### config.mk
export PLATFORM = ihp-sg13g2
export DESIGN_NAME = sqrt_iter_flat
export DESIGN_NICKNAME = d
export VERILOG_FILES = /design/src/rtl/sqrt_iter_if.sv /design/src/rtl/sqrt_iter.sv /design/src/flat_wrapper.sv
export SDC_FILE = /design/constraint.sdc
export NUM_CORES = 1
export LEC_CHECK = 0
export BUFFER_PORTS_ARGS = -buffer_cell sg13g2_buf_4
export CAP_MARGIN = 40
export CORE_MARGIN = 20
export CORE_UTILIZATION = 60
export CTS_CLUSTER_DIAMETER = 120
export DETAILED_ROUTE_END_ITERATION = 8
export HOLD_SLACK_MARGIN = 0.02
export PLACE_DENSITY = 0.84
export SLEW_MARGIN = 10
export SYNTH_ARGS = -nofsm -noshare
export SYNTH_HDL_FRONTEND = slang
export SYNTH_SLANG_ARGS = --single-unit
### constraint.sdc
create_clock -name clk -period 3.3 [get_ports clk]
set_input_delay 0.495 -clock clk [delete_from_list [all_inputs] [get_ports clk]]
set_output_delay 0.495 -clock clk [all_outputs]
set_load 0.01 [all_outputs]
### src/rtl/sqrt_iter_if.sv
// Operand/result bundle for the FP16 square-root iteration stage.
// slave = the sqrt stage, master = whoever feeds it and consumes its result.
interface sqrt_iter_if #(
  parameter int MANT_W = 11,
  parameter int EXP_W  = 7
);
  logic              u_valid;
  logic              in_ready;
  logic              sign_in;
  logic [EXP_W-1:0]  exp_in;
  logic [MANT_W-1:0] mant_in;
  logic              is_nan_in;
  logic              is_pinf_in;
  logic              is_ninf_in;
  logic              is_zero_in;

  logic              it_valid;
  logic              sign_out;
  logic [EXP_W-1:0]  exp_out;
  logic [MANT_W-1:0] mant_out;
  logic              is_nan_out;
  logic              is_pinf_out;
  logic              is_ninf_out;
  logic              result_out;

  modport slave (
    input  u_valid, sign_in, exp_in, mant_in,
           is_nan_in, is_pinf_in, is_ninf_in, is_zero_in,
    output in_ready, it_valid, sign_out, exp_out, mant_out,
           is_nan_out, is_pinf_out, is_ninf_out, result_out
  );

  modport master (
    output u_valid, sign_in, exp_in, mant_in,
           is_nan_in, is_pinf_in, is_ninf_in, is_zero_in,
    input  in_ready, it_valid, sign_out, exp_out, mant_out,
           is_nan_out, is_pinf_out, is_ninf_out, result_out
  );
endinterface

### src/rtl/sqrt_iter.sv
// FP16 square-root iteration stage: restoring digit-by-digit root, one bit per cycle.
// Define SQRT_ROUND_NEAREST_EN to compute a guard bit and round half-up.
module sqrt_iter #(
  parameter int MANT_W = 11,
  parameter int EXP_W  = 7
) (
  input logic        clk,
  input logic        rst_n,
  input logic        enable,
  sqrt_iter_if.slave bus
);

`ifdef SQRT_ROUND_NEAREST_EN
  localparam int STEPS = MANT_W + 1;
`else
  localparam int STEPS = MANT_W;
`endif
  localparam int RAD_W  = 2 * STEPS;
  localparam int ROOT_W = STEPS;
  localparam int REM_W  = STEPS + 2;
  localparam int SH_W   = REM_W + 2;
  localparam logic [3:0]       LAST     = 4'(STEPS - 1);
  localparam logic [EXP_W-1:0] EXP_ZERO = EXP_W'(-15);

  typedef enum logic [1:0] {IDLE, CALC, DONE} state_t;

  state_t state_q, state_d;

  logic [RAD_W-1:0]  rad_q;
  logic [REM_W-1:0]  rem_q;
  logic [ROOT_W-1:0] root_q;
  logic [3:0]        cnt_q;

  logic              sign_q;
  logic [EXP_W-1:0]  exp_q;
  logic [MANT_W-1:0] mant_q;
  logic              nan_q;
  logic              pinf_q;
  logic              ninf_q;
  logic              res_q;

  logic                    accept;
  logic                    is_special;
  logic [RAD_W-1:0]        rad_init;
  logic signed [EXP_W-1:0] exp_half;
  logic [SH_W-1:0]         rem_sh;
  logic [SH_W-1:0]         trial;
  logic                    step_ge;
  logic [REM_W-1:0]        rem_nx;
  logic [ROOT_W-1:0]       root_nx;
`ifdef SQRT_ROUND_NEAREST_EN
  logic [MANT_W:0]         rounded;
`endif

  assign accept     = enable && bus.u_valid && (state_q == IDLE);
  assign is_special = bus.is_nan_in || bus.is_pinf_in || bus.is_ninf_in ||
                      bus.is_zero_in || bus.sign_in;

  // Odd exponents fold one factor of two into the radicand so the halved exponent is exact.
  assign exp_half = $signed(bus.exp_in) >>> 1;

  always_comb begin
    rad_init = {bus.mant_in, {(RAD_W-MANT_W){1'b0}}};
    if (!bus.exp_in[0]) begin
      rad_init = rad_init >> 1;
    end
  end

  always_comb begin
    rem_sh  = {rem_q, rad_q[RAD_W-1 -: 2]};
    trial   = SH_W'({root_q, 2'b01});
    step_ge = (rem_sh >= trial);
    rem_nx  = step_ge ? REM_W'(rem_sh - trial) : REM_W'(rem_sh);
    root_nx = {root_q[ROOT_W-2:0], step_ge};
  end

`ifdef SQRT_ROUND_NEAREST_EN
  assign rounded = {1'b0, root_nx[ROOT_W-1:1]} + {{MANT_W{1'b0}}, root_nx[0]};
`endif

  always_ff @(posedge clk) begin
    if (!rst_n) begin
      state_q <= IDLE;
    end else begin
      state_q <= state_d;
    end
  end

  always_comb begin
    state_d = state_q;
    if (enable) begin
      case (state_q)
        IDLE: begin
          if (bus.u_valid) begin
            state_d = is_special ? DONE : CALC;
          end
        end
        CALC: begin
          if (cnt_q == LAST) begin
            state_d = DONE;
          end
        end
        DONE:    state_d = IDLE;
        default: state_d = IDLE;
      endcase
    end
  end

  always_ff @(posedge clk) begin
    if (!rst_n) begin
      rad_q  <= '0;
      rem_q  <= '0;
      root_q <= '0;
      cnt_q  <= '0;
      sign_q <= 1'b0;
      exp_q  <= '0;
      mant_q <= '0;
      nan_q  <= 1'b0;
      pinf_q <= 1'b0;
      ninf_q <= 1'b0;
      res_q  <= 1'b0;
    end else if (enable) begin
      if (accept) begin
        rad_q  <= rad_init;
        rem_q  <= '0;
        root_q <= '0;
        cnt_q  <= '0;
        sign_q <= 1'b0;
        exp_q  <= exp_half;
        mant_q <= '0;
        nan_q  <= 1'b0;
        pinf_q <= 1'b0;
        ninf_q <= 1'b0;
        res_q  <= 1'b0;
        // Signed zero must win over the negative-operand NaN rule.
        if (bus.is_nan_in) begin
          nan_q <= 1'b1;
          exp_q <= '0;
        end else if (bus.is_zero_in) begin
          sign_q <= bus.sign_in;
          exp_q  <= EXP_ZERO;
        end else if (bus.sign_in || bus.is_ninf_in) begin
          nan_q <= 1'b1;
          exp_q <= '0;
        end else if (bus.is_pinf_in) begin
          pinf_q <= 1'b1;
          exp_q  <= '0;
        end
      end else if (state_q == CALC) begin
        rad_q  <= rad_q << 2;
        rem_q  <= rem_nx;
        root_q <= root_nx;
        cnt_q  <= cnt_q + 4'd1;
        if (cnt_q == LAST) begin
`ifdef SQRT_ROUND_NEAREST_EN
          if (rounded[MANT_W]) begin
            mant_q <= {1'b1, {(MANT_W-1){1'b0}}};
            exp_q  <= exp_q + EXP_W'(1);
          end else begin
            mant_q <= rounded[MANT_W-1:0];
          end
          res_q <= root_nx[0] | (rem_nx != '0);
`else
          mant_q <= root_nx;
          res_q  <= (rem_nx != '0);
`endif
        end
      end
    end
  end

  assign bus.in_ready    = (state_q == IDLE);
  assign bus.it_valid    = (state_q == DONE);
  assign bus.sign_out    = sign_q;
  assign bus.exp_out     = exp_q;
  assign bus.mant_out    = mant_q;
  assign bus.is_nan_out  = nan_q;
  assign bus.is_pinf_out = pinf_q;
  assign bus.is_ninf_out = ninf_q;
  assign bus.result_out  = res_q;

endmodule

### src/flat_wrapper.sv
// flat-port wrapper written by rule: the top's interface ports become plain ports
module sqrt_iter_flat 
#(
  parameter int MANT_W = 11,
  parameter int EXP_W  = 7
)
  (clk, rst_n, enable, bus_u_valid, bus_sign_in, bus_exp_in, bus_mant_in, bus_is_nan_in, bus_is_pinf_in, bus_is_ninf_in, bus_is_zero_in, bus_in_ready, bus_it_valid, bus_sign_out, bus_exp_out, bus_mant_out, bus_is_nan_out, bus_is_pinf_out, bus_is_ninf_out, bus_result_out);
  sqrt_iter_if #(.MANT_W(MANT_W), .EXP_W(EXP_W)) bus_i ();
  input logic clk;
  input logic rst_n;
  input logic enable;
  input wire logic [$bits(bus_i.u_valid)-1:0] bus_u_valid;
  input wire logic [$bits(bus_i.sign_in)-1:0] bus_sign_in;
  input wire logic [$bits(bus_i.exp_in)-1:0] bus_exp_in;
  input wire logic [$bits(bus_i.mant_in)-1:0] bus_mant_in;
  input wire logic [$bits(bus_i.is_nan_in)-1:0] bus_is_nan_in;
  input wire logic [$bits(bus_i.is_pinf_in)-1:0] bus_is_pinf_in;
  input wire logic [$bits(bus_i.is_ninf_in)-1:0] bus_is_ninf_in;
  input wire logic [$bits(bus_i.is_zero_in)-1:0] bus_is_zero_in;
  output wire logic [$bits(bus_i.in_ready)-1:0] bus_in_ready;
  output wire logic [$bits(bus_i.it_valid)-1:0] bus_it_valid;
  output wire logic [$bits(bus_i.sign_out)-1:0] bus_sign_out;
  output wire logic [$bits(bus_i.exp_out)-1:0] bus_exp_out;
  output wire logic [$bits(bus_i.mant_out)-1:0] bus_mant_out;
  output wire logic [$bits(bus_i.is_nan_out)-1:0] bus_is_nan_out;
  output wire logic [$bits(bus_i.is_pinf_out)-1:0] bus_is_pinf_out;
  output wire logic [$bits(bus_i.is_ninf_out)-1:0] bus_is_ninf_out;
  output wire logic [$bits(bus_i.result_out)-1:0] bus_result_out;
  assign bus_i.u_valid = bus_u_valid;
  assign bus_i.sign_in = bus_sign_in;
  assign bus_i.exp_in = bus_exp_in;
  assign bus_i.mant_in = bus_mant_in;
  assign bus_i.is_nan_in = bus_is_nan_in;
  assign bus_i.is_pinf_in = bus_is_pinf_in;
  assign bus_i.is_ninf_in = bus_is_ninf_in;
  assign bus_i.is_zero_in = bus_is_zero_in;
  assign bus_in_ready = bus_i.in_ready;
  assign bus_it_valid = bus_i.it_valid;
  assign bus_sign_out = bus_i.sign_out;
  assign bus_exp_out = bus_i.exp_out;
  assign bus_mant_out = bus_i.mant_out;
  assign bus_is_nan_out = bus_i.is_nan_out;
  assign bus_is_pinf_out = bus_i.is_pinf_out;
  assign bus_is_ninf_out = bus_i.is_ninf_out;
  assign bus_result_out = bus_i.result_out;
  sqrt_iter #(.MANT_W(MANT_W), .EXP_W(EXP_W)) u_core (.clk(clk), .rst_n(rst_n), .enable(enable), .bus(bus_i));
endmodule
==> flow_summary_export.csv, run 1 <==
group,metric,value,unit
critical_path,critical_path_class,"flip-flop to flip-flop",
sta,slew_headroom,80.3,%
clock_tree,clock-sinks,63,
clock_tree,clk_latency,0.33,ns
global_route,grt_use_total,8.68,%
layout,n_antenna_cell,0,
critical_path,crit_fanout,8,
power_and_ir_drop,switchingPower,0.000288,W
synthesis,synth_comb_area_leader,"simple AND/OR/NAND/NOR gates",
status,status,"complete, but fails checks",
critical_path,cpPeakStageDelay,0.36,ns
sta,fin_crit_sh,70.0,%
critical_path,slowest_stage,"o21ai_1",
clock_tree,cts_resized,0,
floorplanning,core,11800,sq um
synthesis,ys_warn_count,1,
power_and_ir_drop,power_frac_clock,33.1,%
floorplanning,start_util,63.8,%
synthesis,synth-compound-area-share,17.5,%
placed_design,dp.cells,638,
drt,avgRoutedWirePerCell,22.1,um
hold_path,min_path_type,"flip-flop to flip-flop",
sta,final_max_slew_viol_count,0,
power_and_ir_drop,internal-power,0.00147,W
layout,final_cells,656,
clock_tree,htree_levels,4,
synthesis,synth_area_per_cell,14.0,sq um
power_and_ir_drop,switching_share,16.4,%
floorplanning,die_y,152,um
sta,hold_violations,0,
drt,via_per_inst,6.04,
critical_path,crit_arrival,2.51,ns
critical_path,worstPathRequired,3.50,ns
sta,tns,0,ns
placed_design,io_buffers,50,
critical_path,crit_chain,"inv_8, buf_1, a221oi_1, o21ai_1, a21o_1, o21ai_1, a21oi_2, buf_1, buf_1, a21oi_1, o21ai_1, nand3_1, a21oi_1",
clock_tree,cts-root-buf,"buf_4",
placed_design,hpwlAfterDp,11500,um
synthesis,syn-cell-area,7550,sq um
sta,setup_violations,0,
floorplanning,die_area,23200,sq um
clock_tree,clkTransAtPathRegs,0.03,ns
synthesis,ys_types,35,
sta,tightest_slew,0.495,ns
drt,drcViolationCount,0,
clock_tree,cts_inserted_buffers,17,
synthesis,postSynthCellCount,539,
clock_tree,ctsHoldBuffers,0,
synthesis,yosysSeqAreaShare,40.9,%
power_and_ir_drop,p_comb_share,6.9,%
global_route,antenna_found_initial,0,
critical_path,cp_num_buf_inv,4,
drt,drt_iter0_drc,291,
layout,final_area,8880,sq um
clock_tree,cts_buffer_depth,2,
sta,fin_skew,0.0105,ns
drt,ant_nets,0,
drt,totalWireLength,14500,um
layout,fin_nets,684,
clock_tree,cts_setup_buffers,0,
placed_design,place_area,8480,sq um
floorplanning,taps,0,
synthesis,synthSimpleGateAreaFrac,26.5,%
global_route,overflow,0,
sta,fmax,433,MHz
power_and_ir_drop,seq_power_share,60.0,%
power_and_ir_drop,power_density,197,nW/um^2
power_and_ir_drop,ir_drop,0.00410,V
global_route,grt_max_degree,17,
layout,drive_above_1_share,11.0,%
sta,hold_ws,0.297,ns
status,violations,"max-fanout violations",
floorplanning,io_pins,52,
critical_path,end_kind,"flip-flop",
power_and_ir_drop,power_leakage,235,nW
sta,grt_setup_unrepaired,"false",
global_route,grt_pass1_vias,3768,
clock_tree,cts_tree,"done",
critical_path,cp_top_family,"compound AO/OA/AOI/OAI gates",
drt,first_pass_iters,4,
placed_design,gp_congestion,0.553,
critical_path,worst_setup_path_start_kind,"flip-flop",
synthesis,ys_ff_latch,63,
power_and_ir_drop,total_power,0.00175,W
synthesis,synthMuxAreaShare,3.12,%
drt,vias,3965,
floorplanning,rows,28,
layout,area_growth,17.6,%
synthesis,synth_xor_area_share,3.65,%
floorplanning,die_w,152,um
global_route,grt_pass1_wl,23400,um
sta,drv_fanout,1,
flow_run,maxCapViolCount,0,
sta,fin_crit,2.31,ns
power by group through the flow:
stage               clock network, W   logic, W  registers, W
finish                      0.000580   0.000121       0.00105
global route                0.000619   0.000133       0.00105
CTS                         0.000590   0.000119       0.00105
detailed placement                 0   0.000118       0.00106
global placement                   0   0.000114       0.00106
floorplan                          0  0.0000806       0.00106
synthesized netlist by cell type (all sizes together):
cell type | instances | area share [%]
a21o | 12 | 2.0
a21oi | 86 | 10
a221oi | 3 | 0.58
a22oi | 12 | 1.7
and2 | 5 | 0.60
and3 | 2 | 0.34
buf | 50 | 6.8
dfrbpq | 63 | 41
inv | 17 | 1.4
mux2 | 13 | 3.1
nand2 | 95 | 9.1
nand2b | 9 | 1.2
nand3 | 19 | 2.3
nand3b | 2 | 0.34
nand4 | 7 | 1.0
nor2 | 55 | 5.3
nor2b | 14 | 1.7
nor3 | 11 | 1.3
nor4 | 7 | 1.2
o21ai | 23 | 2.8
or2 | 2 | 0.24
or3 | 8 | 1.3
or4 | 3 | 0.58
tiehi | 1 | 0.096
tielo | 1 | 0.096
xnor2 | 17 | 3.3
xor2 | 2 | 0.38
tightest hold or removal path: stages (launching register included):
cell	delay, ns
dfrbpq_1	0.18
nand2_1	0.04
a21oi_1	0.05
cell type report:
type,instances,area (sq um)
Inverter,17,105
Timing Repair Buffer,87,994
Clock buffer,17,392
Sequential cell,63,3090
Multi-Input combinational cell,407,3830
Tie cell,64,464
Fill cell,548,2960
Clock inverter,1,5.44
metrics by stage:
step                      util (%)  worst slack (ns)
after global routing          75.0             0.834
final                         75.0             0.992
after floorplan                  -              1.59
after global placement        71.7              1.18
after CTS                     75.0              1.02
after detailed placement      71.7              1.05
path summary, 6_finish.rpt:
kind	start	endpoint	slack (ns)	depth (start not counted)
worst max-delay path	u_core.rem_q[1]	u_core.bus.result_out	0.99	13
worst min register to register	u_core.bus.exp_out[1]	u_core.bus.exp_out[1]	0.30	2
worst max register to register	u_core.rem_q[1]	u_core.bus.result_out	0.99	13
worst min-delay path	u_core.bus.exp_out[1]	u_core.bus.exp_out[1]	0.30	2
placed cells by master (no fill, tap or decap):
master     n
nand3_1   19
nor2_2     1
a21oi_2    1
a21o_1    12
inv_1     17
dfrbpq_1  63
buf_4     51
or3_1      8
or2_1      2
buf_1     37
or4_1      3
tiehi     63
tielo      1
nand2b_1   8
nand3b_1   2
a21oi_1   85
a221oi_1   3
nor4_2     1
o21ai_1   23
buf_8     16
nor2_1    54
xor2_1     2
and3_1     2
nand4_1    7
nor3_1    11
and2_1     5
nor4_1     6
a22oi_1   12
mux2_1    13
inv_8      1
xnor2_1   17
nand2b_2   1
nor2b_1   14
nand2_1   95
layer usage:
metal	wire, um	GRT usage (%)	vias to the layer above
Metal1	-	-	2049
Metal2	7790	23.9	1769
Metal3	5820	11.9	145
Metal4	872	0.472	2
Metal5	49	0	-
state kept, by name, summed over array words and instances, names as in the netlist:
name,cells
u_core.cnt_q,4
u_core.bus.sign_out,1
u_core.rem_q,13
u_core.root_q,11
u_core.state_q,2
u_core.rad_q,12
u_core.bus.is_pinf_out,1
u_core.bus.exp_out,6
u_core.bus.mant_out,11
u_core.bus.is_nan_out,1
u_core.bus.result_out,1
cell families after synthesis:
kind of cell	count (synthesis)
DFF	63
AOI/OAI and AO/OA	136
xor gates and xnor gates	19
and+or+nand+nor	239
muxes	13
other	2
buffers and inverters	67
Note: power is estimated with default switching activity, not from simulation.
==> run 2: changes to the inputs <==
--- a/config.mk
+++ b/config.mk
@@ -8,11 +8,11 @@
 export BUFFER_PORTS_ARGS = -buffer_cell sg13g2_buf_4
 export CAP_MARGIN = 40
 export CORE_MARGIN = 20
-export CORE_UTILIZATION = 60
+export CORE_UTILIZATION = 54
 export CTS_CLUSTER_DIAMETER = 120
 export DETAILED_ROUTE_END_ITERATION = 8
 export HOLD_SLACK_MARGIN = 0.02
-export PLACE_DENSITY = 0.84
+export PLACE_DENSITY = 0.8
 export SLEW_MARGIN = 10
 export SYNTH_ARGS = -nofsm -noshare
 export SYNTH_HDL_FRONTEND = slang
==> constraint.sdc (replaced) <==
create_clock -name clk -period 1.95 [get_ports clk]
set_input_delay 0.2925 -clock clk [delete_from_list [all_inputs] [get_ports clk]]
set_output_delay 0.2925 -clock clk [all_outputs]
set_load 0.01 [all_outputs]
==> run 2 against run 1 <==
Against the previous run:
- the flow still finishes with violations (max-fanout violations)
- via count is 1.1% higher
- combinational power is 80% higher
- non-clock buffer count is 23 higher
- largest cell class unchanged
- largest power group unchanged
==> flow_summary_export.csv, run 2 (same netlist as run 1, synthesis figures left out) <==
group,metric,value,unit
sta,tightest_slew,0.255,ns
drt,first_pass_iters,4,
drt,drt_iter0_drc,250,
sta,final_max_slew_viol_count,0,
clock_tree,htree_levels,4,
layout,n_antenna_cell,0,
clock_tree,ctsHoldBuffers,0,
hold_path,min_from,"bus_exp_in[5]",
global_route,grt_use_total,8.31,%
power_and_ir_drop,ir_drop,0.00498,V
floorplanning,rows,30,
critical_path,end_kind,"flip-flop",
layout,largest_reg_flops,13,
drt,totalWireLength,15000,um
power_and_ir_drop,total_power,0.00298,W
sta,fin_crit_sh,96.5,%
flow_run,maxCapViolCount,0,
sta,fin_skew,0.00386,ns
sta,fmax,531,MHz
sta,fin_crit,1.88,ns
placed_design,gp_congestion,0.555,
critical_path,crit_fanout,7,
placed_design,dp_slack,0.0537,ns
global_route,antenna_found_initial,0,
layout,mostFrequentLayoutCell,"nand2_1",
clock_tree,cts_tree,"done",
layout,largest-register,"u_core.rem_q",
clock_tree,cts_inserted_buffers,17,
layout,drive_above_1_share,13.0,%
critical_path,crit_arrival,2.09,ns
layout,area_growth,20.8,%
sta,tns,0,ns
critical_path,worst_setup_path_start_kind,"flip-flop",
power_and_ir_drop,power_density,327,nW/um^2
placed_design,io_buffers,50,
drt,ant_nets,0,
sta,setup_violations,0,
drt,via_per_inst,5.90,
critical_path,critical_path_class,"flip-flop to flip-flop",
hold_path,min_path_type,"input port to flip-flop",
status,violations,"max-fanout violations",
floorplanning,start_util,56.4,%
floorplanning,taps,0,
hold_path,worstHoldEndpoint,"u_core.bus.exp_out[4]",
global_route,grt_max_degree,17,
clock_tree,cts_buffer_depth,2,
sta,final.setup.worst_slack,0.0684,ns
clock_tree,cts-root-buf,"buf_4",
status,status,"complete, but fails checks",
global_route,grt_pass1_vias,3904,
clock_tree,clkTransAtPathRegs,0.03,ns
drt,drcViolationCount,0,
drt,avgRoutedWirePerCell,22.1,um
global_route,overflow,0,
layout,post-route-util,68.1,%
power_and_ir_drop,power_leakage,316,nW
critical_path,r2r_slack,0.07,ns
drt,vias,4007,
critical_path,worstRegToRegCells,11,
sta,hold_violations,0,
sta,slew_headroom,89.8,%
critical_path,worstPathRequired,2.15,ns
sta,drv_fanout,1,
hold_path,hold_depth,3,
floorplanning,die_area,25000,sq um
layout,fin_nets,707,
clock_tree,clk_latency,0.33,ns
layout,top_regs,"u_core.rem_q x13, u_core.rad_q x12",
critical_path,worstReg2RegEnd,"u_core.bus.result_out",
floorplanning,die_y,158,um
layout,final_cell_mix,"nand2_1 (95), a21oi_1 (85), tiehi (63)",
critical_path,r2r_start,"u_core.rem_q[8]",
floorplanning,core,13400,sq um
clock_tree,clock-sinks,63,
floorplanning,io_pins,52,
global_route,grt_pass1_wl,23800,um
floorplanning,die_w,158,um
placed_design,hpwlAfterDp,11800,um
[run 2: cell types whose count changed in the layout (fill, tap and decap cells not counted), moves of 3 or more]
cell      before  now
buf_1         37   55
dfrbpq_1      63   58
dfrbpq_2       0    5
buf_2          0    4
nor4_1         6    3
nor4_2         1    4
[run 2: worst max-delay path by stage]
stage	start	end	cells after the start
2_1_floorplan	u_core.root_q[0]	u_core.bus.result_out	13
5_1_grt	u_core.rad_q[21]	u_core.bus.result_out	12
4_1_cts	u_core.root_q[0]	u_core.bus.result_out	12
3_3_place_gp	u_core.root_q[7]	u_core.bus.result_out	11
3_5_place_dp	u_core.root_q[7]	u_core.bus.result_out	11
6_report	u_core.rem_q[8]	u_core.bus.result_out	11
[run 2: power breakdown]
| group | switching [W] | total [W] | internal [W] |
|---|---|---|---|
| combinational | 0.000121 | 0.000218 | 0.0000967 |
| sequential | 0.00000816 | 0.00178 | 0.00177 |
| clock | 0.000368 | 0.000986 | 0.000618 |
[run 2: timing repair]
action | in CTS | in global routing
setup buffers | 1 | 11
gates resized for setup | 1 | 13
pin swaps | 5 | 15
endpoints found under the setup margin | 1 | 4
[run 2: final cells by class]
cell class	count	area [sq um]
Clock buffer	17	392
Clock inverter	1	5.44
Fill cell	663	4270
Inverter	17	105
Multi-Input combinational cell	407	3880
Sequential cell	63	3100
Tie cell	64	464
Timing Repair Buffer	110	1180
[run 2: worst max-delay path, cell delays in order (launching register included)]
cell and delay [ns]:
dfrbpq_1 0.24, nand2b_1 0.17, nand4_1 0.18, a21o_1 0.16, a21o_1 0.13, o21ai_1 0.07
a21oi_2 0.12, buf_2 0.11, xnor2_1 0.11, or4_1 0.22, nor4_2 0.17, a21oi_1 0.09
[run 2: routing by layer]
| metal | routed length, um | share of wire (%) | up-vias | GRT usage (%) |
|---|---|---|---|---|
| Metal1 | - | - | 2080 | - |
| Metal2 | 8030 | 54 | 1801 | 21.5 |
| Metal3 | 6180 | 41 | 122 | 12.6 |
| Metal4 | 733 | 4.9 | 4 | 0.222 |
| Metal5 | 44 | 0.29 | - | 0 |
[run 2: metrics by stage]
stage | cells | hold slack (ns) | area, sq um
after detailed placement | 649 | 0.290 | 8570
after global placement | 649 | 0.288 | 8570
final | 679 | 0.139 | 9120
after global routing | 679 | 0.117 | 9120
after floorplan | 601 | 0.297 | 8000
after CTS | 668 | 0.125 | 8980
==> run 3: changes to the inputs <==
--- a/config.mk
+++ b/config.mk
@@ -9,6 +9,7 @@
 export CAP_MARGIN = 40
 export CORE_MARGIN = 20
 export CORE_UTILIZATION = 54
+export CTS_BUF_LIST = sg13g2_buf_16
 export CTS_CLUSTER_DIAMETER = 120
 export DETAILED_ROUTE_END_ITERATION = 8
 export HOLD_SLACK_MARGIN = 0.02
==> constraint.sdc (replaced) <==
create_clock -name clk -period 1.95 [get_ports clk]
set_input_delay 0.2925 -clock clk [delete_from_list [all_inputs] [get_ports clk]]
set_output_delay 0.2925 -clock clk [all_outputs]
set_load 0.02 [all_outputs]
==> run 3 against run 2 <==
Against the previous run:
- the flow still finishes with violations (max-fanout violations)
- clock power increased by 75%
- clock-buffer cell count unchanged
- via count increased by 1.5%
- total power increased by 25%
- critical path type unchanged
- sequential power about the same
==> flow_summary_export.csv, run 3 (same netlist as run 1, synthesis figures left out) <==
group,metric,value,unit
floorplanning,io_pins,52,
critical_path,cpPeakStageDelay,0.23,ns
sta,fin_crit,1.87,ns
layout,n_antenna_cell,0,
critical_path,worstPathRequired,2.03,ns
clock_tree,clkTransAtPathRegs,0.02,ns
clock_tree,cts-root-buf,"buf_16",
global_route,grt_max_degree,17,
floorplanning,die_y,158,um
layout,largest-register,"u_core.rem_q",
floorplanning,die_area,25000,sq um
drt,drt_iter0_drc,272,
sta,hold_ws,0.262,ns
drt,via_per_inst,5.97,
global_route,grt_pass1_vias,3945,
critical_path,slowest_stage,"dfrbpq_1",
drt,first_pass_iters,4,
global_route,grt_pass1_wl,24000,um
critical_path,worstReg2RegEnd,"u_core.bus.result_out",
power_and_ir_drop,ir_drop,0.00648,V
drt,ant_nets,0,
layout,final_cell_mix,"nand2_1 (95), a21oi_1 (85), tiehi (63)",
critical_path,cp_num_cells,12,
global_route,overflow,0,
critical_path,r2r_slack,0.08,ns
critical_path,crit_fanout,8,
sta,grt_setup_unrepaired,"true",
global_route,grt_use_total,8.39,%
critical_path,cp_num_buf_inv,2,
sta,final_max_slew_viol_count,0,
sta,hold_violations,0,
flow_run,maxCapViolCount,0,
floorplanning,die_w,158,um
drt,drcViolationCount,0,
sta,slew_headroom,89.5,%
placed_design,dp.cells,649,
power_and_ir_drop,total_power,0.00374,W
sta,setup_violations,0,
sta,fin_crit_sh,96.0,%
critical_path,cp_top_family,"compound AO/OA/AOI/OAI gates",
placed_design,gp_congestion,0.555,
clock_tree,ctsHoldBuffers,0,
clock_tree,clk_latency,0.22,ns
placed_design,io_buffers,50,
layout,top_regs,"u_core.rem_q x13, u_core.rad_q x12",
critical_path,crit_end,"u_core.bus.result_out",
floorplanning,rows,30,
critical_path,r2r_start,"u_core.rem_q[0]",
layout,mostFrequentLayoutCell,"nand2_1",
critical_path,worstRegToRegCells,12,
drt,vias,4066,
power_and_ir_drop,power_leakage,307,nW
floorplanning,core,13400,sq um
critical_path,crit_chain,"nand2b_2, a221oi_1, o21ai_1, buf_2, a21o_1, o21ai_1, a21oi_2, buf_2, xnor2_1, or4_1, nor4_2, a21oi_1",
layout,final_cells,681,
clock_tree,cts_inserted_buffers,17,
critical_path,startpoint,"u_core.rem_q[0]",
power_and_ir_drop,power_density,394,nW/um^2
hold_path,min_path_type,"input port to flip-flop",
global_route,antenna_found_initial,0,
power_and_ir_drop,switchingPower,0.000604,W
clock_tree,clock-sinks,63,
layout,fin_nets,709,
power_and_ir_drop,seq_power_share,47.8,%
placed_design,hpwlAfterDp,11800,um
layout,area_growth,25.7,%
critical_path,worst_setup_path_start_kind,"flip-flop",
critical_path,critical_path_class,"flip-flop to flip-flop",
drt,totalWireLength,15200,um
drt,avgRoutedWirePerCell,22.3,um
sta,drv_fanout,1,
clock_tree,cts_buffer_depth,2,
critical_path,crit_arrival,1.95,ns
layout,drive_above_1_share,12.2,%
sta,fin_skew,0.0110,ns
layout,fillers,626,
power_and_ir_drop,power_frac_clock,46.2,%
power_and_ir_drop,switching_share,16.2,%
sta,tightest_slew,0.264,ns
layout,largest_reg_flops,13,
power_and_ir_drop,internal-power,0.00313,W
floorplanning,start_util,56.4,%
sta,fmax,534,MHz
power_and_ir_drop,p_comb_share,6.0,%
status,violations,"max-fanout violations",
floorplanning,taps,0,
critical_path,end_kind,"flip-flop",
status,status,"complete, but fails checks",
clock_tree,htree_levels,4,
clock_tree,cts_tree,"done",
-- run 3: power by group through the flow --
stage / Clock [W] / Sequential [W] / Combinational, W
after CTS: 0.00175 / 0.00178 / 0.000212
after detailed placement: 0 / 0.00180 / 0.000210
after global placement: 0 / 0.00180 / 0.000205
final: 0.00173 / 0.00178 / 0.000225
after floorplan: 0 / 0.00180 / 0.000138
after global routing: 0.00179 / 0.00179 / 0.000246
-- run 3: how the worst min path moves through the flow --
| stage | startpoint | to | slack [ns] | cells after the start |
|---|---|---|---|---|
| CTS | bus_exp_in[1] | u_core.bus.exp_out[0] | 0.25 | 3 |
| floorplan | u_core.rad_q[10] | u_core.rad_q[10] | 0.30 | 2 |
| detailed placement | u_core.bus.mant_out[1] | u_core.bus.mant_out[1] | 0.29 | 2 |
| global route | rst_n | u_core.rem_q[1] | 0.26 | 3 |
| finish | bus_exp_in[5] | u_core.bus.exp_out[4] | 0.26 | 3 |
| global placement | u_core.bus.mant_out[7] | u_core.bus.mant_out[7] | 0.29 | 2 |
-- run 3: per-layer routing --
layer,part of all wire (%),wire [um],track usage [%]
Metal3,41,6300,12.4
Metal2,54,8250,22.2
Metal5,0,0,0
Metal4,4.2,635,0.0925
-- run 3: worst min-delay path: cells and delay by family --
family / cells / cell delay [ns]
and+or+nand+nor: 1 / 0.03
buffers and inverters: 1 / 0.06
AOI/OAI and AO/OA: 1 / 0.05
-- run 3: layout make-up --
| cell class | count | area, sq um | share of cell area (%) |
|---|---|---|---|
| Clock buffer | 17 | 771 | 8.13 |
| Clock inverter | 1 | 5.44 | 0.0574 |
| Inverter | 17 | 107 | 1.13 |
| Multi-Input combinational cell | 407 | 3850 | 40.6 |
| Sequential cell | 63 | 3090 | 32.6 |
| Tie cell | 64 | 464 | 4.89 |
| Timing Repair Buffer | 112 | 1200 | 12.6 |
-- run 3: stage by stage --
stage	setup slack, ns	area, sq um	utilization, %	TNS (ns)
global placement	0.0906	8570	64.0	0
global route	-0.0643	9490	70.9	-0.0643
CTS	0.0264	9340	69.8	0
finish	0.0783	9490	70.9	0
floorplan	0.243	8000	-	0
detailed placement	0.0537	8570	64.0	0
-- run 3: repair_timing --
| action | CTS | global route |
|---|---|---|
| hold endpoints to repair | 0 | 0 |
| endpoints found under the setup margin | 0 | 3 |
| resized for setup | 0 | 10 |
| setup buffers | 0 | 14 |
